This run uses the IHP SG13G2 PDK with a modified .lib file. The gates' delay, capacitance and power values were changed, so the results differ from those of the original IHP SG13G2. The other PDK files (.lef, .gds, wire RC) are unchanged.

## src/rtl/pipeline_hazard_unit_if.sv

```systemverilog
// Hazard-controller bus: per-stage stall requests and redirect requests from the
// pipeline, with stall/flush, PC-load and counter/watchdog observation going back.
interface pipeline_hazard_unit_if #(
    parameter int NUM_STAGES   = 5,
    parameter int NUM_REDIRECT = 2,
    parameter int ADDR_WIDTH   = 32,
    parameter int CNT_WIDTH    = 32
);
    localparam int NUM_CNT = NUM_STAGES + NUM_REDIRECT;
    localparam int SEL_W   = (NUM_CNT > 1) ? $clog2(NUM_CNT) : 1;

    logic [NUM_STAGES-1:0]              stall_req;
    logic [NUM_REDIRECT-1:0]            redirect_valid;
    logic [NUM_REDIRECT*ADDR_WIDTH-1:0] redirect_target;
    logic [NUM_STAGES-1:0]              hc_stall;
    logic [NUM_STAGES-1:0]              hc_flush;
    logic                               load_pc_we;
    logic [ADDR_WIDTH-1:0]              load_pc_new_pc;
    logic [SEL_W-1:0]                   cnt_sel;
    logic [CNT_WIDTH-1:0]               cnt_rdata;
    logic                               cnt_clear;
    logic                               deadlock;

    // Pipeline side: raises requests, consumes stall/flush/PC-load.
    modport master (
        output stall_req, redirect_valid, redirect_target, cnt_sel, cnt_clear,
        input  hc_stall, hc_flush, load_pc_we, load_pc_new_pc, cnt_rdata, deadlock
    );

    // Hazard-unit side.
    modport slave (
        input  stall_req, redirect_valid, redirect_target, cnt_sel, cnt_clear,
        output hc_stall, hc_flush, load_pc_we, load_pc_new_pc, cnt_rdata, deadlock
    );
endinterface

```

## src/rtl/pipeline_hazard_unit.sv

```systemverilog
// Hazard controller for an N-stage in-order pipeline: turns per-stage stall
// requests and redirect requests into stall/flush for every pipeline register
// and a PC overload, with saturating hazard counters and a no-retire watchdog.
module pipeline_hazard_unit #(
    parameter int NUM_STAGES   = 5,
    parameter int NUM_REDIRECT = 2,
    parameter int ADDR_WIDTH   = 32,
    parameter int DELAY_SLOT   = 1,
    parameter int REDIRECT_REG = 0,
    parameter int CNT_WIDTH    = 32,
    parameter int WDOG_CYCLES  = 1024
) (
    input  logic                    clk,
    input  logic                    rst_n,
    pipeline_hazard_unit_if.slave   bus
);
    localparam int NUM_CNT = NUM_STAGES + NUM_REDIRECT;
    localparam int SEL_W   = (NUM_CNT > 1) ? $clog2(NUM_CNT) : 1;
    localparam int RIDX_W  = (NUM_REDIRECT > 1) ? $clog2(NUM_REDIRECT) : 1;
    localparam int WD_W    = $clog2(WDOG_CYCLES + 1);

    logic [NUM_STAGES-1:0]              w_sr;
    logic [NUM_REDIRECT-1:0]            w_rv;
    logic [NUM_REDIRECT*ADDR_WIDTH-1:0] w_rt;
    logic [SEL_W-1:0]                   w_sel;

    logic [NUM_STAGES-1:0]              w_hold;
    logic [NUM_STAGES-1:0]              w_kill;
    logic [NUM_STAGES-1:0]              w_stall;
    logic [NUM_STAGES-1:0]              w_flush;
    logic                               w_win_v;
    logic [RIDX_W-1:0]                  w_win_idx;
    logic [ADDR_WIDTH-1:0]              w_win_tgt;
    logic                               w_act;
    logic [NUM_CNT-1:0]                 w_inc;
    logic [CNT_WIDTH-1:0]               w_rdata;

    logic                               r_rd_v;
    logic [ADDR_WIDTH-1:0]              r_rd_pc;
    logic [CNT_WIDTH-1:0]               r_cnt [NUM_CNT];
    logic [WD_W-1:0]                    r_wd;
    logic                               r_deadlock;

    assign w_sr  = bus.stall_req;
    assign w_rv  = bus.redirect_valid;
    assign w_rt  = bus.redirect_target;
    assign w_sel = bus.cnt_sel;

    // Backpressure: a register holds if its own stage or anything downstream stalls.
    always_comb begin
        w_hold = '0;
        for (int unsigned i = 0; i < NUM_STAGES - 1; i++) begin
            w_hold[NUM_STAGES-2-i] = w_sr[NUM_STAGES-2-i] | w_hold[NUM_STAGES-1-i];
        end
    end

    // Redirect arbitration: the highest valid source (oldest stage) wins.
    always_comb begin
        w_win_v   = 1'b0;
        w_win_idx = '0;
        w_win_tgt = '0;
        for (int unsigned r = 0; r < NUM_REDIRECT; r++) begin
            if (w_rv[r]) begin
                w_win_v   = 1'b1;
                w_win_idx = RIDX_W'(r);
                w_win_tgt = w_rt[r*ADDR_WIDTH +: ADDR_WIDTH];
            end
        end
    end

    // Wrong-path kill: registers younger than the winning stage (and the stage
    // itself when there is no delay slot).
    always_comb begin
        int unsigned stage;
        w_kill = '0;
        stage  = 32'(w_win_idx) + 1;
        for (int unsigned k = 1; k < NUM_STAGES; k++) begin
            if (w_win_v) begin
                if (DELAY_SLOT != 0) w_kill[k] = (k < stage);
                else                 w_kill[k] = (k <= stage);
            end
        end
    end

    // Stall/flush outputs; a redirect only overrides IF's own stall, never
    // backpressure from register 1.
    always_comb begin
        w_act    = (REDIRECT_REG != 0) ? r_rd_v : w_win_v;
        w_stall  = w_hold;
        w_stall[0] = w_hold[1] | (w_hold[0] & ~w_act);
        w_flush  = '0;
        for (int unsigned k = 1; k < NUM_STAGES; k++) begin
            w_flush[k] = w_sr[k-1] | w_kill[k];
        end
        if ((REDIRECT_REG != 0) && r_rd_v) begin
            w_flush[1] = 1'b1;
        end
    end

    // Registered-redirect holding flop, overwritten by each cycle's winner.
    always_ff @(posedge clk or negedge rst_n) begin
        if (!rst_n) begin
            r_rd_v  <= 1'b0;
            r_rd_pc <= '0;
        end else begin
            r_rd_v <= w_win_v;
            if (w_win_v) r_rd_pc <= w_win_tgt;
        end
    end

    // Counter increment sources: per-stage stall requests, then per-source wins.
    always_comb begin
        w_inc = '0;
        for (int unsigned k = 0; k < NUM_STAGES; k++) begin
            w_inc[k] = w_sr[k];
        end
        for (int unsigned r = 0; r < NUM_REDIRECT; r++) begin
            w_inc[NUM_STAGES+r] = w_win_v && (w_win_idx == RIDX_W'(r));
        end
    end

    // Saturating hazard counters; clear beats a coincident increment.
    always_ff @(posedge clk or negedge rst_n) begin
        if (!rst_n) begin
            for (int unsigned i = 0; i < NUM_CNT; i++) r_cnt[i] <= '0;
        end else begin
            for (int unsigned i = 0; i < NUM_CNT; i++) begin
                if (bus.cnt_clear)                     r_cnt[i] <= '0;
                else if (w_inc[i] && (r_cnt[i] != '1)) r_cnt[i] <= r_cnt[i] + 1'b1;
            end
        end
    end

    // Counter read port; unmatched selects read zero.
    always_comb begin
        w_rdata = '0;
        for (int unsigned i = 0; i < NUM_CNT; i++) begin
            if (w_sel == SEL_W'(i)) w_rdata = r_cnt[i];
        end
    end

    // Watchdog: consecutive cycles in which the last non-WB register holds.
    always_ff @(posedge clk or negedge rst_n) begin
        if (!rst_n) begin
            r_wd <= '0;
        end else if (!w_hold[NUM_STAGES-2]) begin
            r_wd <= '0;
        end else if (r_wd != WD_W'(WDOG_CYCLES - 1)) begin
            r_wd <= r_wd + 1'b1;
        end
    end

    // Sticky deadlock flag, cleared only by cnt_clear or reset.
    always_ff @(posedge clk or negedge rst_n) begin
        if (!rst_n) begin
            r_deadlock <= 1'b0;
        end else if (bus.cnt_clear) begin
            r_deadlock <= 1'b0;
        end else if (w_hold[NUM_STAGES-2] && (r_wd == WD_W'(WDOG_CYCLES - 1))) begin
            r_deadlock <= 1'b1;
        end
    end

    assign bus.hc_stall       = w_stall;
    assign bus.hc_flush       = w_flush;
    assign bus.load_pc_we     = rst_n & ((REDIRECT_REG != 0) ? r_rd_v : w_win_v);
    assign bus.load_pc_new_pc = (REDIRECT_REG != 0) ? r_rd_pc : w_win_tgt;
    assign bus.cnt_rdata      = w_rdata;
    assign bus.deadlock       = r_deadlock;
endmodule

```

## src/flat_wrapper.sv

```systemverilog
// flat-port wrapper written by rule: the top's interface ports become plain ports
module pipeline_hazard_unit_flat 
#(
    parameter int NUM_STAGES   = 5,
    parameter int NUM_REDIRECT = 2,
    parameter int ADDR_WIDTH   = 32,
    parameter int DELAY_SLOT   = 1,
    parameter int REDIRECT_REG = 0,
    parameter int CNT_WIDTH    = 32,
    parameter int WDOG_CYCLES  = 1024
)
  (clk, rst_n, bus_stall_req, bus_redirect_valid, bus_redirect_target, bus_cnt_sel, bus_cnt_clear, bus_hc_stall, bus_hc_flush, bus_load_pc_we, bus_load_pc_new_pc, bus_cnt_rdata, bus_deadlock);
  pipeline_hazard_unit_if #(.NUM_STAGES(NUM_STAGES), .NUM_REDIRECT(NUM_REDIRECT), .ADDR_WIDTH(ADDR_WIDTH), .CNT_WIDTH(CNT_WIDTH)) bus_i ();
  input  logic clk;
  input  logic rst_n;
  input wire logic [$bits(bus_i.stall_req)-1:0] bus_stall_req;
  input wire logic [$bits(bus_i.redirect_valid)-1:0] bus_redirect_valid;
  input wire logic [$bits(bus_i.redirect_target)-1:0] bus_redirect_target;
  input wire logic [$bits(bus_i.cnt_sel)-1:0] bus_cnt_sel;
  input wire logic [$bits(bus_i.cnt_clear)-1:0] bus_cnt_clear;
  output wire logic [$bits(bus_i.hc_stall)-1:0] bus_hc_stall;
  output wire logic [$bits(bus_i.hc_flush)-1:0] bus_hc_flush;
  output wire logic [$bits(bus_i.load_pc_we)-1:0] bus_load_pc_we;
  output wire logic [$bits(bus_i.load_pc_new_pc)-1:0] bus_load_pc_new_pc;
  output wire logic [$bits(bus_i.cnt_rdata)-1:0] bus_cnt_rdata;
  output wire logic [$bits(bus_i.deadlock)-1:0] bus_deadlock;
  assign bus_i.stall_req = bus_stall_req;
  assign bus_i.redirect_valid = bus_redirect_valid;
  assign bus_i.redirect_target = bus_redirect_target;
  assign bus_i.cnt_sel = bus_cnt_sel;
  assign bus_i.cnt_clear = bus_cnt_clear;
  assign bus_hc_stall = bus_i.hc_stall;
  assign bus_hc_flush = bus_i.hc_flush;
  assign bus_load_pc_we = bus_i.load_pc_we;
  assign bus_load_pc_new_pc = bus_i.load_pc_new_pc;
  assign bus_cnt_rdata = bus_i.cnt_rdata;
  assign bus_deadlock = bus_i.deadlock;
  pipeline_hazard_unit #(.NUM_STAGES(NUM_STAGES), .NUM_REDIRECT(NUM_REDIRECT), .ADDR_WIDTH(ADDR_WIDTH), .DELAY_SLOT(DELAY_SLOT), .REDIRECT_REG(REDIRECT_REG), .CNT_WIDTH(CNT_WIDTH), .WDOG_CYCLES(WDOG_CYCLES)) u_core (.clk(clk), .rst_n(rst_n), .bus(bus_i));
endmodule
```

## config.mk

```make
export PLATFORM = ihp-sg13g2
export DESIGN_NAME = pipeline_hazard_unit_flat
export DESIGN_NICKNAME = d
export VERILOG_FILES = /design/src/rtl/pipeline_hazard_unit_if.sv /design/src/rtl/pipeline_hazard_unit.sv /design/src/flat_wrapper.sv
export SDC_FILE = /design/constraint.sdc
export NUM_CORES = 1
export LEC_CHECK = 0
export BUFFER_PORTS_ARGS = -buffer_cell sg13g2_buf_2
export CAP_MARGIN = 10
export CORE_MARGIN = 20
export CORE_UTILIZATION = 60
export DETAILED_ROUTE_END_ITERATION = 6
export GPL_TIMING_DRIVEN = 0
export LIB_FILES = /design/modified/sg13g2_stdcell_typ_1p20V_25C.lib
export PLACE_DENSITY = 0.81
export SETUP_SLACK_MARGIN = 0.1
export SLEW_MARGIN = 20
export SYNTH_ARGS = -nofsm -noshare
export SYNTH_HDL_FRONTEND = slang
export SYNTH_SLANG_ARGS = --single-unit
```

## constraint.sdc

```tcl
create_clock -name clk -period 1.58 [get_ports clk]
set_clock_uncertainty 0.1 [all_clocks]
set_input_delay 0.237 -clock clk [delete_from_list [all_inputs] [get_ports clk]]
set_output_delay 0.237 -clock clk [all_outputs]
set_load 0.01 [all_outputs]
```

## ihp-sg13g2_excerpts/config.mk

```make
# Some lines of ihp-sg13g2/config.mk
# The design's config.mk overrides what is set with ?=.
export DONT_USE_CELLS += \
sg13g2_lgcp_1 \
sg13g2_sighold \
sg13g2_slgcp_1 \
sg13g2_dfrbp_2
export CORE_MARGIN ?= 17.5
export PLACE_DENSITY ?= 0.65
export MIN_ROUTING_LAYER    ?= Metal2
export MAX_ROUTING_LAYER    ?= Metal5
```

## ihp-sg13g2_excerpts/tech.lef

```lef
# Some lines of ihp-sg13g2/lef/sg13g2_tech.lef
LAYER Metal2
  TYPE ROUTING ;
  DIRECTION VERTICAL ;
  PITCH 0.48 ;
  WIDTH 0.20 ;
END Metal2
LAYER Metal3
  TYPE ROUTING ;
  DIRECTION HORIZONTAL ;
  PITCH 0.42 ;
  WIDTH 0.20 ;
END Metal3
LAYER Metal4
  TYPE ROUTING ;
  DIRECTION VERTICAL ;
  PITCH 0.48 ;
  WIDTH 0.20 ;
END Metal4
LAYER Metal5
  TYPE ROUTING ;
  DIRECTION HORIZONTAL ;
  PITCH 0.42 ;
  WIDTH 0.20 ;
END Metal5
# Some lines of ihp-sg13g2/lef/sg13g2_stdcell.lef
SITE CoreSite
  CLASS CORE ;
  SIZE 0.48 BY 3.78 ;
END CoreSite
```

## ihp-sg13g2_excerpts/setRC.tcl

```tcl
# Some lines of ihp-sg13g2/setRC.tcl
# Resistance in kohm and capacitance in pF, per um of wire. Final timing uses extracted values instead.
set_layer_rc -layer Metal2 -resistance 2.53519E-03 -capacitance 1.69121E-04
set_layer_rc -layer Metal3 -resistance 1.54329E-03 -capacitance 1.82832E-04
set_layer_rc -layer Metal4 -resistance 6.31424E-04 -capacitance 1.66454E-04
set_layer_rc -layer Metal5 -resistance 6.84051E-04 -capacitance 8.57431E-05
set_wire_rc -signal -resistance 2.07259E-03 -capacitance 1.73072E-04
set_wire_rc -clock -resistance 2.48603E-03 -capacitance 1.44812E-04
```

## ihp-sg13g2_excerpts/modified/cells.lib

```liberty
/* modified .lib: these are not the original PDK's values */
/* Excerpt of the modified library that the flow read. Cells: for some kinds of gate, the type with
   the most instances after synthesis (run 1). It also covers part of the worst setup path after
   layout (run 1). Some of that path's arcs have their delay table, with only the index points near
   the path's slews and loads. Of an arc's conditions, only those that set its delay on the path are
   kept. The other tables are samples, cut to their first index points. Everything else is left out.
   */
/* /design/modified/sg13g2_stdcell_typ_1p20V_25C.lib (modified) */
library (sg13g2_stdcell_typ_1p20V_25C) {
  delay_model : table_lookup;
  capacitive_load_unit (1,pf);
  leakage_power_unit : "1pW";
  time_unit : "1ns";
  voltage_unit : "1V";
  nom_voltage : 1.2;
  power_lut_template (POWER_7x7ds1) {
    variable_1 : input_transition_time;
    variable_2 : total_output_net_capacitance;
  }
  lu_table_template (TIMING_DELAY_7x7ds1) {
    variable_1 : input_net_transition;
    variable_2 : total_output_net_capacitance;
  }
  power_lut_template (passive_POWER_7x1ds1) {
    variable_1 : input_transition_time;
  }
  cell (sg13g2_a21oi_1) {
    area : 9.072;
    cell_leakage_power : 99.595;
    pin (Y) {
      direction : "output";
      function : "!((A1*A2)+B1)";
    }
    pin (A1) {
      direction : "input";
      capacitance : 0.00316462;
      rise_capacitance : 0.00313522;
      fall_capacitance : 0.00319402;
    }
    pin (A2) {
      direction : "input";
      capacitance : 0.00320196;
      rise_capacitance : 0.00325061;
      fall_capacitance : 0.00315332;
    }
    pin (B1) {
      direction : "input";
      capacitance : 0.0030222;
      rise_capacitance : 0.00309624;
      fall_capacitance : 0.00294818;
    }
  }
  cell (sg13g2_a221oi_1) {
    area : 14.5152;
    pin (Y) {
      direction : "output";
      function : "!((A1*A2)+(B1*B2)+C1)";
      timing () {
        related_pin : "B1";
        timing_sense : negative_unate;
        timing_type : combinational;
        when : "(A1 * !A2 * B2 * !C1)";
        cell_fall (TIMING_DELAY_7x7ds1) {
          index_1 ("0.0966, 0.174, 0.3294");
          index_2 ("0.001, 0.0234");
          values ( \
            "0.0486582, 0.115206", \
            "0.0613052, 0.138739", \
            "0.0789207, 0.176227" \
          );
        }
      }
    }
    pin (A1) {
      direction : "input";
      capacitance : 0.00311488;
      rise_capacitance : 0.00308831;
      fall_capacitance : 0.00314144;
    }
    pin (A2) {
      direction : "input";
      capacitance : 0.00315259;
      rise_capacitance : 0.0032033;
      fall_capacitance : 0.0031019;
    }
    pin (B1) {
      direction : "input";
      capacitance : 0.00307076;
      rise_capacitance : 0.00306202;
      fall_capacitance : 0.00307949;
    }
    pin (B2) {
      direction : "input";
      capacitance : 0.00317162;
      rise_capacitance : 0.00323951;
      fall_capacitance : 0.00310374;
    }
    pin (C1) {
      direction : "input";
      capacitance : 0.0029987;
      rise_capacitance : 0.00308004;
      fall_capacitance : 0.00291735;
    }
  }
  cell (sg13g2_and4_1) {
    area : 14.5152;
    cell_leakage_power : 180.772;
    pin (X) {
      direction : "output";
      function : "(A*B*C*D)";
      timing () {
        related_pin : "A";
        timing_sense : positive_unate;
        timing_type : combinational;
        cell_rise (TIMING_DELAY_7x7ds1) {
          index_1 ("0.0186, 0.0966");
          index_2 ("0.001, 0.0234, 0.039");
          values ( \
            "0.0728211, 0.125856, 0.15502", \
            "0.0920704, 0.145544, 0.174656" \
          );
        }
      }
    }
    pin (A) {
      direction : "input";
      capacitance : 0.00251196;
      rise_capacitance : 0.00249778;
      fall_capacitance : 0.00252613;
    }
    pin (B) {
      direction : "input";
      capacitance : 0.00264554;
      rise_capacitance : 0.00268208;
      fall_capacitance : 0.00260899;
    }
    pin (C) {
      direction : "input";
      capacitance : 0.00264066;
      rise_capacitance : 0.00268707;
      fall_capacitance : 0.00259425;
    }
    pin (D) {
      direction : "input";
      capacitance : 0.0026491;
      rise_capacitance : 0.00270551;
      fall_capacitance : 0.00259268;
    }
  }
  cell (sg13g2_buf_1) {
    area : 7.2576;
    cell_leakage_power : 91.5631;
    pin (X) {
      direction : "output";
      function : "A";
      internal_power () {
        related_pin : "A";
        rise_power (POWER_7x7ds1) {
          index_1 ("0.0186, 0.0966, 0.174");
          index_2 ("0.001, 0.0234, 0.039");
          values ( \
            "0.00354294, 0.00379714, 0.00379061", \
            "0.00337469, 0.00358305, 0.00363066", \
            "0.00339824, 0.00355109, 0.00355644" \
          );
        }
      }
    }
    pin (A) {
      direction : "input";
      capacitance : 0.0024671;
      rise_capacitance : 0.00249908;
      fall_capacitance : 0.00243511;
    }
  }
  cell (sg13g2_buf_16) {
    area : 45.36;
    pin (X) {
      direction : "output";
      function : "A";
      timing () {
        related_pin : "A";
        timing_sense : positive_unate;
        timing_type : combinational;
        cell_fall (TIMING_DELAY_7x7ds1) {
          index_1 ("0.0186, 0.0966");
          index_2 ("0.001, 0.3744, 0.624");
          values ( \
            "0.0656478, 0.134742, 0.171924", \
            "0.104163, 0.174604, 0.211694" \
          );
        }
      }
    }
    pin (A) {
      direction : "input";
      capacitance : 0.0185844;
      rise_capacitance : 0.018896;
      fall_capacitance : 0.0182728;
    }
  }
  cell (sg13g2_buf_2) {
    area : 9.072;
    pin (X) {
      direction : "output";
      function : "A";
      timing () {
        related_pin : "A";
        timing_sense : positive_unate;
        timing_type : combinational;
        cell_rise (TIMING_DELAY_7x7ds1) {
          index_1 ("0.0966, 0.174, 0.3294");
          index_2 ("0.001, 0.0468, 0.078");
          values ( \
            "0.0972487, 0.171312, 0.216778", \
            "0.122442, 0.198046, 0.243582", \
            "0.158904, 0.238906, 0.2837" \
          );
        }
      }
    }
    pin (A) {
      direction : "input";
      capacitance : 0.00285499;
      rise_capacitance : 0.00290267;
      fall_capacitance : 0.00280732;
    }
  }
  cell (sg13g2_dfrbpq_1) {
    area : 48.9888;
    cell_leakage_power : 704.512;
    pin (Q) {
      direction : "output";
      function : "IQ";
      timing () {
        related_pin : "CLK";
        timing_sense : non_unate;
        timing_type : rising_edge;
        cell_rise (TIMING_DELAY_7x7ds1) {
          index_1 ("0.0186, 0.0966");
          index_2 ("0.001, 0.0234, 0.039");
          values ( \
            "0.139118, 0.197185, 0.235736", \
            "0.172556, 0.231135, 0.269789" \
          );
        }
      }
    }
    pin (CLK) {
      direction : "input";
      capacitance : 0.00252041;
      rise_capacitance : 0.00270211;
      fall_capacitance : 0.00230842;
      internal_power () {
        rise_power (passive_POWER_7x1ds1) {
          index_1 ("0.0186, 0.0966");
          values ( \
            "0.0104945, 0.0101275" \
          );
        }
      }
    }
    pin (D) {
      direction : "input";
      capacitance : 0.00129185;
      rise_capacitance : 0.00128267;
      fall_capacitance : 0.00130105;
    }
    pin (RESET_B) {
      direction : "input";
      capacitance : 0.00462886;
      rise_capacitance : 0.0046379;
      fall_capacitance : 0.00462133;
    }
    ff (IQ,IQN) {
      clear : "RESET_B'";
      clocked_on : "CLK";
      next_state : "D";
    }
  }
  cell (sg13g2_inv_1) {
    area : 5.4432;
    cell_leakage_power : 68.6735;
    pin (Y) {
      direction : "output";
      function : "!(A)";
      timing () {
        related_pin : "A";
        timing_sense : negative_unate;
        timing_type : combinational;
        cell_rise (TIMING_DELAY_7x7ds1) {
          index_1 ("0.0186, 0.0966");
          index_2 ("0.001, 0.0234, 0.039");
          values ( \
            "0.0211816, 0.0874438, 0.131981", \
            "0.0410284, 0.1312, 0.177512" \
          );
        }
      }
    }
    pin (A) {
      direction : "input";
      capacitance : 0.00252336;
      rise_capacitance : 0.0025689;
      fall_capacitance : 0.00247782;
    }
  }
  cell (sg13g2_mux2_1) {
    area : 18.144;
    cell_leakage_power : 206.925;
    pin (X) {
      direction : "output";
      function : "(!S*A0)+(S*A1)";
      timing () {
        related_pin : "A0";
        timing_sense : positive_unate;
        timing_type : combinational;
        cell_rise (TIMING_DELAY_7x7ds1) {
          index_1 ("0.0186, 0.0966");
          index_2 ("0.001, 0.0234");
          values ( \
            "0.0692086, 0.131073", \
            "0.100319, 0.162475" \
          );
        }
      }
      internal_power () {
        related_pin : "S";
        rise_power (POWER_7x7ds1) {
          index_1 ("0.0186, 0.0966");
          index_2 ("0.001, 0.0234, 0.039");
          values ( \
            "0.00481069, 0.00501241, 0.00502698", \
            "0.00476228, 0.00495377, 0.00498472" \
          );
        }
      }
    }
    pin (A0) {
      direction : "input";
      capacitance : 0.00289177;
      rise_capacitance : 0.00293593;
      fall_capacitance : 0.0028476;
    }
    pin (A1) {
      direction : "input";
      capacitance : 0.00299999;
      rise_capacitance : 0.00304398;
      fall_capacitance : 0.00295601;
    }
    pin (S) {
      direction : "input";
      capacitance : 0.00525232;
      rise_capacitance : 0.00530045;
      fall_capacitance : 0.00520419;
    }
  }
  cell (sg13g2_nand2_1) {
    area : 7.2576;
    cell_leakage_power : 72.3086;
    pin (Y) {
      direction : "output";
      function : "!(A*B)";
      timing () {
        related_pin : "A";
        timing_sense : negative_unate;
        timing_type : combinational;
        cell_rise (TIMING_DELAY_7x7ds1) {
          index_1 ("0.0186, 0.0966");
          index_2 ("0.001, 0.0234, 0.039");
          values ( \
            "0.0168113, 0.0642766, 0.096271", \
            "0.0323421, 0.0958396, 0.128975" \
          );
        }
      }
    }
    pin (A) {
      direction : "input";
      capacitance : 0.00253962;
      rise_capacitance : 0.00257632;
      fall_capacitance : 0.00250291;
    }
    pin (B) {
      direction : "input";
      capacitance : 0.00262075;
      rise_capacitance : 0.00272451;
      fall_capacitance : 0.00251698;
    }
  }
  cell (sg13g2_nor2_1) {
    area : 7.2576;
    cell_leakage_power : 69.6557;
    pin (Y) {
      direction : "output";
      function : "!(A+B)";
      timing () {
        related_pin : "A";
        timing_sense : negative_unate;
        timing_type : combinational;
        cell_rise (TIMING_DELAY_7x7ds1) {
          index_1 ("0.0186, 0.0966, 0.174");
          index_2 ("0.001, 0.0234, 0.039");
          values ( \
            "0.0268467, 0.110667, 0.168125", \
            "0.0419908, 0.130586, 0.188237", \
            "0.0502195, 0.147965, 0.206353" \
          );
        }
      }
    }
    pin (A) {
      direction : "input";
      capacitance : 0.00294946;
      rise_capacitance : 0.00292181;
      fall_capacitance : 0.0029771;
    }
    pin (B) {
      direction : "input";
      capacitance : 0.00283149;
      rise_capacitance : 0.00290299;
      fall_capacitance : 0.00275998;
    }
  }
  cell (sg13g2_o21ai_1) {
    area : 9.072;
    cell_leakage_power : 101.312;
    pin (Y) {
      direction : "output";
      function : "!((A1+A2)*B1)";
      timing () {
        related_pin : "A1";
        timing_sense : negative_unate;
        timing_type : combinational;
        cell_rise (TIMING_DELAY_7x7ds1) {
          index_1 ("0.0186, 0.0966");
          index_2 ("0.001, 0.0234");
          values ( \
            "0.0614942, 0.205737", \
            "0.0877204, 0.235549" \
          );
        }
      }
      timing () {
        related_pin : "A2";
        timing_sense : negative_unate;
        timing_type : combinational;
        cell_rise (TIMING_DELAY_7x7ds1) {
          index_1 ("0.0186, 0.0966, 0.174");
          index_2 ("0.001, 0.0234");
          values ( \
            "0.0538051, 0.199055", \
            "0.0808656, 0.231833", \
            "0.0998586, 0.263851" \
          );
        }
      }
    }
    pin (A1) {
      direction : "input";
      capacitance : 0.00323669;
      rise_capacitance : 0.00332561;
      fall_capacitance : 0.00314776;
    }
    pin (A2) {
      direction : "input";
      capacitance : 0.00320698;
      rise_capacitance : 0.00338644;
      fall_capacitance : 0.00302751;
    }
    pin (B1) {
      direction : "input";
      capacitance : 0.00308124;
      rise_capacitance : 0.00316764;
      fall_capacitance : 0.00299485;
    }
  }
  cell (sg13g2_or3_1) {
    area : 12.7008;
    cell_leakage_power : 136.554;
    pin (X) {
      direction : "output";
      function : "(A+B+C)";
      timing () {
        related_pin : "A";
        timing_sense : positive_unate;
        timing_type : combinational;
        cell_rise (TIMING_DELAY_7x7ds1) {
          index_1 ("0.0186, 0.0966");
          index_2 ("0.001, 0.0234, 0.039");
          values ( \
            "0.0451895, 0.0925379, 0.123135", \
            "0.0738094, 0.121434, 0.152003" \
          );
        }
      }
    }
    pin (A) {
      direction : "input";
      capacitance : 0.00285365;
      rise_capacitance : 0.00286529;
      fall_capacitance : 0.00284203;
    }
    pin (B) {
      direction : "input";
      capacitance : 0.00278039;
      rise_capacitance : 0.00282082;
      fall_capacitance : 0.00273997;
    }
    pin (C) {
      direction : "input";
      capacitance : 0.00264339;
      rise_capacitance : 0.00274933;
      fall_capacitance : 0.00253746;
    }
  }
  cell (sg13g2_tielo) {
    area : 7.2576;
    cell_leakage_power : 41.6506;
    pin (L_LO) {
      direction : "output";
      function : "0";
    }
  }
  cell (sg13g2_xnor2_1) {
    area : 14.5152;
    cell_leakage_power : 179.186;
    pin (Y) {
      direction : "output";
      function : "!(A^B)";
      timing () {
        related_pin : "A";
        timing_sense : non_unate;
        timing_type : combinational;
        cell_rise (TIMING_DELAY_7x7ds1) {
          index_1 ("0.0186, 0.0966");
          index_2 ("0.001, 0.0234, 0.039");
          values ( \
            "0.0473246, 0.162181, 0.240422", \
            "0.0712859, 0.190167, 0.268725" \
          );
        }
      }
    }
    pin (A) {
      direction : "input";
      capacitance : 0.00500339;
      rise_capacitance : 0.00503293;
      fall_capacitance : 0.00497385;
    }
    pin (B) {
      direction : "input";
      capacitance : 0.0045286;
      rise_capacitance : 0.00454755;
      fall_capacitance : 0.00450964;
    }
  }
}
```

The following results are with the modified .lib, not the original.
-- The excerpt's cells in the synthesized netlist (run 1)
- instances and area (library cell ; number ; total area (um^2)):
    dfrbpq_1 ; 236 ; 11561.4
    buf_1 ; 182 ; 1320.9
    nor2_1 ; 159 ; 1154.0
    o21ai_1 ; 145 ; 1315.4
    a21oi_1 ; 139 ; 1261.0
    buf_2 ; 120 ; 1088.6
    nand2_1 ; 113 ; 820.1
    mux2_1 ; 98 ; 1778.1
    inv_1 ; 96 ; 522.5
    or3_1 ; 70 ; 889.1
    and4_1 ; 51 ; 740.3
    xnor2_1 ; 28 ; 406.4
    a221oi_1 ; 9 ; 130.6
    buf_16 ; 1 ; 45.4
    tielo ; 1 ; 7.3
    types not in the excerpt (22) ; 577 ; 6942.7
    total ; 2025 ; 29983.8

-- Worst setup path after layout (run 1), arc by arc
Loads are pin plus wire capacitance. Wire resistance can move a delay away from a plain table lookup.
- path kind: input to output
- input arrival: 0.2370 ns
- arcs (library cell ; pins ; edges ; input wire delay (ns) ; slew at the input (ns) ; output load (pF) ; arc delay (ns)):
    buf_16 ; A->X ; fall->fall ; 0.0002 ; 0.0005 ; 0.0466 ; 0.0648
    buf_16 ; A->X ; fall->fall ; 0.0010 ; 0.0246 ; 0.0505 ; 0.0775
    buf_16 ; A->X ; fall->fall ; 0.0008 ; 0.0261 ; 0.1042 ; 0.0866
    buf_16 ; A->X ; fall->fall ; 0.0049 ; 0.0370 ; 0.0235 ; 0.0789
    buf_16 ; A->X ; fall->fall ; 0.0002 ; 0.0218 ; 0.0266 ; 0.0719
    o21ai_1 ; A2->Y ; fall->rise ; 0.0007 ; 0.0218 ; 0.0106 ; 0.1173
    a221oi_1 ; B1->Y ; rise->fall ; 0.0002 ; 0.1240 ; 0.0052 ; 0.0662
    o21ai_1 ; A1->Y ; fall->rise ; 0.0000 ; 0.0589 ; 0.0234 ; 0.2204
    buf_2 ; A->X ; rise->rise ; 0.0009 ; 0.2351 ; 0.0123 ; 0.1558
- arrival: 1.1855 ns
- required time: 1.2430 ns
- slack: 0.0575 ns

The following results are with the modified .lib, not the original.
==> results.toml, run 1 <==
[status]
status = "finished clean"

[run]
maxCapViolations = 0

[floorplanning]
core_area_sq_um = 48900
die_h_um = 264
fp.dieW_um = 264
tap_cells = 0
design.portCount = 153
dieArea_sq_um = 69500
placementRows = 58
initial_core_util_pct = 61.3

[clocking]
cts_made_buffers = 39
cts.root.buffer_cell = "buf_8"
clock_sinks = 236
clock_latency_ps = 320
clock_path_buffers = 3
clk_pin_slew_ps = 30
cts_tree = "built"
cts_max_level = 3

[timing]
hold_viol_final = 0
relSlewSlack_pct = 85.8
setup_tns_ps = 0
slew_violations = 0
drv_fanout = 0
finalWorstSetupSlack_ps = 57.5
finalCriticalPeriod_ps = 1520
fin_crit_sh_pct = 96.4
rsz0062_at_grt = "true"
setup_viol = 0
max_freq_mhz = 657
tightest_slew_ps = 355

[power_and_ir_drop]
intPower_w = 0.0101
max-vdd-ir-drop_uv = 6520
power_switching_w = 0.00243
seqPwrFrac_pct = 61.8
clockPowerShare_pct = 31.6
power.density_nw_per_um2 = 350
p_leak_nw = 922
share_comb_of_total_power_pct = 6.6
switching_share_pct = 19.5

[setup_path]
crit_top_cell = "buf_16"
crit_chain = "buf_16 -> buf_16 -> buf_16 -> buf_16 -> buf_16 -> o21ai_1 -> a221oi_1 -> o21ai_1 -> buf_2"
startpoint_type = "primary input"
critical_path_class = "primary input to output port"
crit_family = "buffers and inverters"
worst_ep_required_time_ps = 1240
worst-path-stages = 9
crit_path_max_incr_delay_ps = 220
critPathBufInv = 6
cp-end-kind = "output port"
arrival_ps = 1190
cp_max_fo = 7
critical_path.slowest_cell = "o21ai_1"
r2r_cells = 10

[placed_design]
place_inst = 2298
place_ws_ps = -621
dpl.hpwl_um = 65200
port_buffers = 141
place_area_sq_um = 32200
place.gp.congestion = 0.609

[drt]
metal2_length_um = 38400
top_layer = "Metal5"
vias = 17100
first_pass_iters = 5
post_drt_wl_per_cell_um = 35.3
route.metal3.wl_um = 33900
wl_metal4_um = 11200
dr.first_iter.drc_count = 1982
ant_nets = 0
routed_wirelength_um = 83800
via_per_inst = 7.22
drc = 0

[min_path]
min_path_cells = 4
hold_class = "primary input to register"

[cells_and_area]
final_common_cell = "buf_2"
final_cell_mix = "302 x buf_2, 229 x dfrbpq_1, 227 x buf_1, 153 x nor2_1, 145 x o21ai_1"
finalNonFillerCells = 2372
fin_area_sq_um = 35700
drive_above_1_share_pct = 22.6
synthToLayoutAreaGrowth_pct = 19.0
layout.nets = 2448
n_antenna_cell = 0

[synth]
yosys-top-cells-area = "dfrbpq_1 39%, mux2_1 5.9%, buf_1 4.4%, o21ai_1 4.4%, a21oi_1 4.2%"
synth_area_sq_um = 30000
yosys.area.top_type = "dfrbpq_1"
ys_ff_latch = 236
synth.top_cell.area_share_pct = 38.6
synth_cell_type_count = 37
ys_warn_count = 1
syn_avg_cell_area_sq_um = 14.8
yosysSeqAreaShare_pct = 38.6
syn_inst = 2025

[global_routing]
grt_pass1_vias = 15600
grt-ovfl-total = 0
grt_start_max_net_pins = 9
antenna_found_initial = 0
grt_use_total_pct = 15.3
grt_pass1_wl_um = 121000
[power groups by stage]
| stage | sequential [W] | combinational [W] | clock [W] |
|---|---|---|---|
| global route | 0.00772 | 0.000878 | 0.00414 |
| CTS | 0.00772 | 0.000784 | 0.00392 |
| global placement | 0.00784 | 0.000620 | 0 |
| finish | 0.00772 | 0.000826 | 0.00395 |
| floorplan | 0.00779 | 0.000313 | 0 |
| detailed placement | 0.00779 | 0.000701 | 0 |
[cell type report]
cell class	instances	area, sq um
Buffer	356	4080
Clock inverter	1	10.9
Timing Repair Buffer	305	3190
Inverter	96	561
Multi-Input combinational cell	1335	14600
Tie cell	2	14.5
Sequential cell	236	11600
Fill cell	2129	13200
Clock buffer	41	1660
[kinds of logic (layout without fill, tap and decap cells)]
| kind of cell | after synthesis | after routing | share of synthesized area [%] |
|---|---|---|---|
| simple gates | 814 | 814 | 26.7 |
| mux | 116 | 116 | 8.22 |
| buf+inv | 453 | 799 | 13.0 |
| compound gates | 374 | 374 | 12.0 |
| xor+xnor | 31 | 31 | 1.50 |
| other cells | 1 | 2 | 0.0242 |
| flops | 236 | 236 | 38.6 |
[path summary, 6_finish.rpt]
path | to | slack (ps) | startpoint
setup / recovery | bus_cnt_rdata[12] | 60 | bus_cnt_sel[0]
hold / removal | u_core.r_cnt[135] | 60 | bus_stall_req[2]
setup reg to reg | u_core.r_cnt[116] | 140 | u_core.r_cnt[97]
hold reg to reg | u_core.r_wd[9] | 150 | u_core.r_wd[9]
max in group asynchronous | u_core.r_cnt[64] | 220 | rst_n
min in group asynchronous | u_core.r_cnt[86] | 220 | rst_n
[synth_stat cells, drive strengths merged]
master and n:
and3 25, nand4 62, nand3b 11, nor4 48, inv 96, o21ai 145
a221oi 9, or2 13, xnor2 28, nand2 114, mux4 18, xor2 3
a21o 5, nor2 161, tielo 1, and2 29, nor2b 67, nand2b 6
nand3 75, and4 51, mux2 98, a22oi 75, nor3 73, or4 9
dfrbpq 236, or3 70, buf 357, a21oi 140
[tightest hold or removal path, cell delays in order]
cell     delay [ps]
buf_1            70
and3_1           60
xnor2_1          60
a21oi_1          30
[timing repair]
action / CTS / global route
pin swaps: 19 / 43
setup buffers: 14 / 18
hold buffers: 1 / 0
setup endpoints to repair: 110 / 140
hold endpoints to repair: 1 / 0
resized for setup: 153 / 130
[metrics by stage]
stage | power [W] | util (%) | hold WS [ps]
floorplan | 0.00810 | - | 118
global route | 0.0127 | 73.0 | 51.7
CTS | 0.0124 | 71.5 | 41.6
global placement | 0.00846 | 63.9 | 128
detailed placement | 0.00849 | 65.9 | 139
finish | 0.0125 | 73.0 | 62.9
[metal layers]
layer   vias up  track usage (%)
Metal1     7848                -
Metal5        -           0.0348
Metal4       55             2.89
Metal3     1284             22.3
Metal2     7949             38.0
[state kept, by name, summed over array words and instances (netlist names)]
signal / flops
u_core.r_cnt: 224
u_core.r_wd: 11
u_core.bus.deadlock: 1
Power figures use the tool's default switching activity.
==> run 2: changes to the inputs <==
CORE_UTILIZATION = 55   (was 60)
PLACE_DENSITY = 0.76   (was 0.81)
The following results are with the modified .lib, not the original.
==> run 2 against run 1 <==
Worst setup slack worse by 23 ps. Clock power about the same. Critical endpoint unchanged. Routed wire length down 1.4%. Critical path type unchanged. Utilization down 6.8 points. Cell count about the same. Hold slack worse by 6.2 ps. Register-to-register slack about the same. Total power down 0.13%.
==> results.toml, run 2 (synthesis results as in run 1) <==
[timing]
hold_viol_final = 0
finalCriticalPeriod_ps = 1550
finalWorstSetupSlack_ps = 34.1
fin_crit_sh_pct = 97.8
tightest_slew_ps = 359
rsz0062_at_grt = "true"
relSlewSlack_pct = 85.7
slew_violations = 0
drv_fanout = 0
max_freq_mhz = 647
setup_viol = 0
setup_tns_ps = 0

[floorplanning]
tap_cells = 0
fp.dieW_um = 273
dieArea_sq_um = 74800
die_h_um = 273
initial_core_util_pct = 55.7
core_area_sq_um = 53800
placementRows = 61
design.portCount = 153

[setup_path]
worst_ep_required_time_ps = 1240
arrival_ps = 1210
crit_chain = "buf_4 -> inv_2 -> buf_1 -> buf_1 -> a21oi_1 -> o21ai_1 -> buf_2"
crit_path_max_incr_delay_ps = 220
cp-end-kind = "output port"
r2r-start = "u_core.r_cnt[88]"
critical_path.slowest_cell = "o21ai_1"
r2r_cells = 11
critical_path_class = "primary input to output port"
cp_max_fo = 8
rrSetupSlack_ps = 150
startpoint_type = "primary input"
crit_top_cell = "buf_1"
regToRegEndpoint = "u_core.r_cnt[80]"

[drt]
wl_metal4_um = 9300
via_per_inst = 7.12
dr.first_iter.drc_count = 1493
ant_nets = 0
post_drt_wl_per_cell_um = 34.8
route.metal3.wl_um = 34300
first_pass_iters = 5
drc = 0
routed_wirelength_um = 82600
vias = 16900
metal2_length_um = 38600

[cells_and_area]
n_antenna_cell = 0
drive_above_1_share_pct = 22.2
multi_input_area_sq_um = 14600
final_cell_mix = "300 x buf_2, 234 x buf_1, 228 x dfrbpq_1, 153 x nor2_1, 145 x o21ai_1"
regArea_sq_um = 11600
largest_register_ffs = 224
layout.nets = 2447
post-route-util_pct = 66.2
fillers = 2593
final_common_cell = "buf_2"
synthToLayoutAreaGrowth_pct = 18.7
top_register = "u_core.r_cnt"

[global_routing]
grt_pass1_wl_um = 118000
grt_start_max_net_pins = 9
grt_use_total_pct = 14.0
grt-ovfl-total = 0
antenna_found_initial = 0
grt_pass1_vias = 15600

[power_and_ir_drop]
share_comb_of_total_power_pct = 6.6
power_switching_w = 0.00242
switching_share_pct = 19.4
seqPwrFrac_pct = 61.9
clockPowerShare_pct = 31.6
max-vdd-ir-drop_uv = 9980
p_leak_nw = 1130
intPower_w = 0.0101
power.density_nw_per_um2 = 351

[clocking]
clk_pin_slew_ps = 30
cts.root.buffer_cell = "buf_8"
clock_sinks = 236
cts_tree = "built"
cts_made_buffers = 39
clock_latency_ps = 320
cts_max_level = 3
clock_path_buffers = 3

[placed_design]
port_buffers = 141
place_ws_ps = -628
place.gp.congestion = 0.609
dpl.hpwl_um = 65200

[min_path]
min_path_cells = 4
holdPathEnd = "u_core.r_cnt[135]"
holdCritStartpoint = "bus_stall_req[2]"
hold_class = "primary input to register"

[run]
maxCapViolations = 0

[status]
status = "finished clean"
## run 2: cell types whose count changed in the layout (fill, tap and decap cells not counted), moves of 2 or more
cell	change
nand2_2	-3
buf_1	+7
inv_2	+2
nor2b_1	-2
nand2_1	+3
buf_2	-2
buf_8	-5
nor2b_2	+2
## run 2: cell type report
class / instances / share of cell area (%)
multi-input combinational: 1335 / 41.0
inverter: 96 / 1.57
clock inverter: 1 / 0.0306
tie: 2 / 0.0408
buffer: 356 / 11.3
sequential: 236 / 32.5
timing repair buffer: 304 / 8.88
clock buffer: 41 / 4.67
## run 2: routing by layer
metal,track usage (%),vias to the layer above,part of all wire (%)
Metal1,-,7853,-
Metal3,21.1,1097,42
Metal4,2.41,58,11
Metal2,34.0,7864,47
Metal5,0,-,0.43
## run 2: timing repair
item	in CTS	in global routing
hold buffers	1	0
setup buffers	13	20
pin swaps	14	33
endpoints found under the hold margin	1	0
endpoints found under the setup margin	100	113
gates resized for setup	152	108
cloned	0	0
## run 2: critical path, delay by kind of cell
kind	cells	cell delay, ps
AO/OA/AOI/OAI	2	280
buffers and inverters	5	690
## run 2: power by group through the flow
stage | registers, W | clock network [W] | logic, W
floorplan | 0.00779 | 0 | 0.000313
global placement | 0.00784 | 0 | 0.000625
detailed placement | 0.00779 | 0 | 0.000699
CTS | 0.00772 | 0.00391 | 0.000776
global route | 0.00772 | 0.00413 | 0.000871
finish | 0.00772 | 0.00394 | 0.000818
## run 2: how the worst max path moves through the flow
stage | start | end | cells after the start
2_1_floorplan | bus_cnt_sel[0] | bus_cnt_rdata[30] | 6
3_3_place_gp | rst_n | u_core.r_cnt[1] | 1
3_5_place_dp | bus_cnt_sel[0] | bus_cnt_rdata[5] | 9
4_1_cts | u_core.r_cnt[69] | bus_cnt_rdata[5] | 5
5_1_grt | u_core.r_cnt[196] | bus_cnt_rdata[4] | 7
6_report | bus_cnt_sel[2] | bus_cnt_rdata[12] | 7
## run 2: stage by stage
step,total power [W],std cells,hold WS (ps),instance area (sq um)
2_1_floorplan,0.00810,2026,118,30000
3_3_place_gp,0.00847,2167,129,31300
3_5_place_dp,0.00849,2297,140,32200
4_1_cts,0.0124,2352,23.3,34900
5_1_grt,0.0127,2371,23.8,35600
6_report,0.0125,2371,56.8,35600
==> run 3: changes to the inputs <==
ABC_AREA = 1   (was unset)
MAX_ROUTING_LAYER = Metal4   (was unset)
The following results are with the modified .lib, not the original.
==> run 3 against run 2 <==
The flow now finishes with violations (setup timing). Clock power up 4%. Clock-buffer cell count unchanged. Critical path depth grew 30. Die area fell by 2.1%. Routed wire length is 44% higher. Sequential cell count is the same. Area after synthesis decreased by 2.5%. Worst setup slack got worse by 1600 ps. Largest power group unchanged. Cell count rose by 36%. Register-to-register slack worse by 1700 ps.
==> results.toml, run 3 <==
[cells_and_area]
n_antenna_cell = 0
final_cell_mix = "672 x buf_1, 325 x nor2_1, 270 x buf_2, 232 x inv_1, 216 x dfrbpq_1"
layout.nets = 3290
final_common_cell = "buf_1"
drive_above_1_share_pct = 31.3
synthToLayoutAreaGrowth_pct = 47.6
top_register = "u_core.r_cnt"
largest_register_ffs = 224

[timing]
rsz0062_at_grt = "true"
fin_crit_sh_pct = 201
max_freq_mhz = 315
finalWorstSetupSlack_ps = -1590
slew_violations = 0
finalCriticalPeriod_ps = 3170
hold_viol_final = 0
tightest_slew_ps = 451
setup_viol = 224
relSlewSlack_pct = 82.0
setup_tns_ps = -199520
drv_fanout = 0

[synth]
ys_ff_latch = 236
ys_warn_count = 1
synth.top_cell.area_share_pct = 39.5
synthTopCellsByCount = "427 x nor2_1, 293 x nor3_1, 251 x inv_1, 236 x dfrbpq_1, 193 x nand2_1"
yosys-top-cells-area = "dfrbpq_1 40%, nor2_1 11%, nor3_1 9.1%, nand3_1 4.8%, nand2_1 4.8%"
synth.most_common_cell = "nor2_1"
yosysSeqAreaShare_pct = 39.5
syn_inst = 2300
synth_cell_type_count = 32
syn_avg_cell_area_sq_um = 12.7
synth_area_sq_um = 29200
ys.flop_type = "dfrbpq_1"
yosys.area.top_type = "dfrbpq_1"

[min_path]
holdCritStartpoint = "bus_redirect_valid[1]"
min_path_cells = 3
hold_class = "primary input to register"
holdPathEnd = "u_core.r_cnt[31]"

[clocking]
cts_made_buffers = 39
cts.root.buffer_cell = "buf_8"
clk_pin_slew_ps = 30
clock_path_buffers = 3
clock_sinks = 236
clock_latency_ps = 330
cts_max_level = 3
cts_tree = "built"

[floorplanning]
design.portCount = 153
die_h_um = 271
core_area_sq_um = 52300
tap_cells = 0
initial_core_util_pct = 56.0
fp.dieW_um = 271
placementRows = 60
dieArea_sq_um = 73200

[placed_design]
port_buffers = 143
dpl.hpwl_um = 70300
place_ws_ps = -1170
place.gp.congestion = 0.854

[global_routing]
grt_pass1_wl_um = 146000
grt_pass1_vias = 18700
grt_start_max_net_pins = 9
grt_use_total_pct = 24.3
grt-ovfl-total = 0
antenna_found_initial = 0

[setup_path]
rrSetupSlack_ps = -1590
startpoint_type = "register"
crit_path_max_incr_delay_ps = 170
cp-end-kind = "register"
critical_path.slowest_cell = "dfrbpq_2"
regToRegEndpoint = "u_core.r_cnt[34]"
cp_max_fo = 2
worst_ep_required_time_ps = 1710
arrival_ps = 3300
crit_top_cell = "buf_1"
r2r_cells = 37
critical_path_class = "register to register"
r2r-start = "u_core.r_cnt[32]"

[drt]
route.metal3.wl_um = 47900
wl_metal4_um = 23300
routed_wirelength_um = 119000
drc = 0
vias = 22900
post_drt_wl_per_cell_um = 36.9
metal2_length_um = 47400
ant_nets = 0
via_per_inst = 7.12
first_pass_iters = 6
dr.first_iter.drc_count = 3387

[power_and_ir_drop]
intPower_w = 0.0107
switching_share_pct = 24.2
power_w = 0.0141
p_leak_nw = 869
power.density_nw_per_um2 = 326
share_comb_of_total_power_pct = 13.3
max-vdd-ir-drop_uv = 13400
clockPowerShare_pct = 29.2
seqPwrFrac_pct = 57.5
power_switching_w = 0.00340

[run]
maxCapViolations = 0

[status]
status = "finished with violations"
violations = "setup timing"
run 3: kinds of logic (layout without fill, tap and decap cells):
family,Yosys count,after routing,share of synthesized area [%]
AO/OA/AOI/OAI,263,263,9.26
other,1,2,0.0248
flip-flops,236,236,39.5
AND/OR/NAND/NOR,1292,1292,37.5
XOR/XNOR,16,16,0.794
buffers and inverters,492,1405,12.9
run 3: worst max path at each step:
stage,depth (start not counted),to,slack [ps],from
final,37,u_core.r_cnt[34],-1590,u_core.r_cnt[32]
after global routing,37,u_core.r_cnt[34],-1600,u_core.r_cnt[32]
after CTS,35,u_core.r_cnt[35],-870,u_core.r_cnt[32]
after detailed placement,34,u_core.r_cnt[48],-1170,u_core.r_cnt[32]
after global placement,1,u_core.bus.deadlock,-1880,rst_n
after floorplan,33,u_core.r_cnt[44],-580,u_core.r_cnt[33]
run 3: metrics by stage:
stage          cells  cell area [sq um]  hold slack (ps)  util [%]
2_1_floorplan   2301              30500              114         -
3_3_place_gp    2444              31800              121      60.9
3_5_place_dp    2591              32900              122      62.9
4_1_cts         2982              38000             23.3      72.7
5_1_grt         3214              43100             14.6      82.6
6_report        3214              43100             37.3      82.6
run 3: power groups by stage:
stage               logic [W]  clock network (W)  registers [W]
floorplan            0.000805                  0        0.00807
global placement      0.00127                  0        0.00816
detailed placement    0.00138                  0        0.00811
CTS                   0.00145            0.00395        0.00805
global route          0.00194            0.00424        0.00808
finish                0.00187            0.00411        0.00808
run 3: critical path, delay by kind of cell (launching register included):
family	cells	cell delay [ps]
buf+inv	32	2630
simple gates	5	190
flops	1	170
run 3: area by class of cell:
| cell class | instances | area, sq um |
|---|---|---|
| inverters | 253 | 1460 |
| fillers | 1761 | 9110 |
| repair buffers | 875 | 9100 |
| plain buffers | 235 | 3200 |
| clock buffers | 41 | 1660 |
| clock inverters | 1 | 10.9 |
| flip-flops and latches | 236 | 11600 |
| tie cells | 2 | 14.5 |
| multi-input cells | 1571 | 16100 |
run 3: timing repair:
action	4_1_cts	5_1_grt
setup buffers	349	237
resized for setup	133	579
hold buffers	0	0
pin swaps	42	164
setup endpoints to repair	292	301
run 3: routing by layer:
layer   vias up  track usage [%]  part of all wire (%)
Metal5        -                -                     0
Metal4        0             3.84                    20
Metal3     2954             26.5                    40
Metal2    10500             41.9                    40
Metal1     9473                -                     -
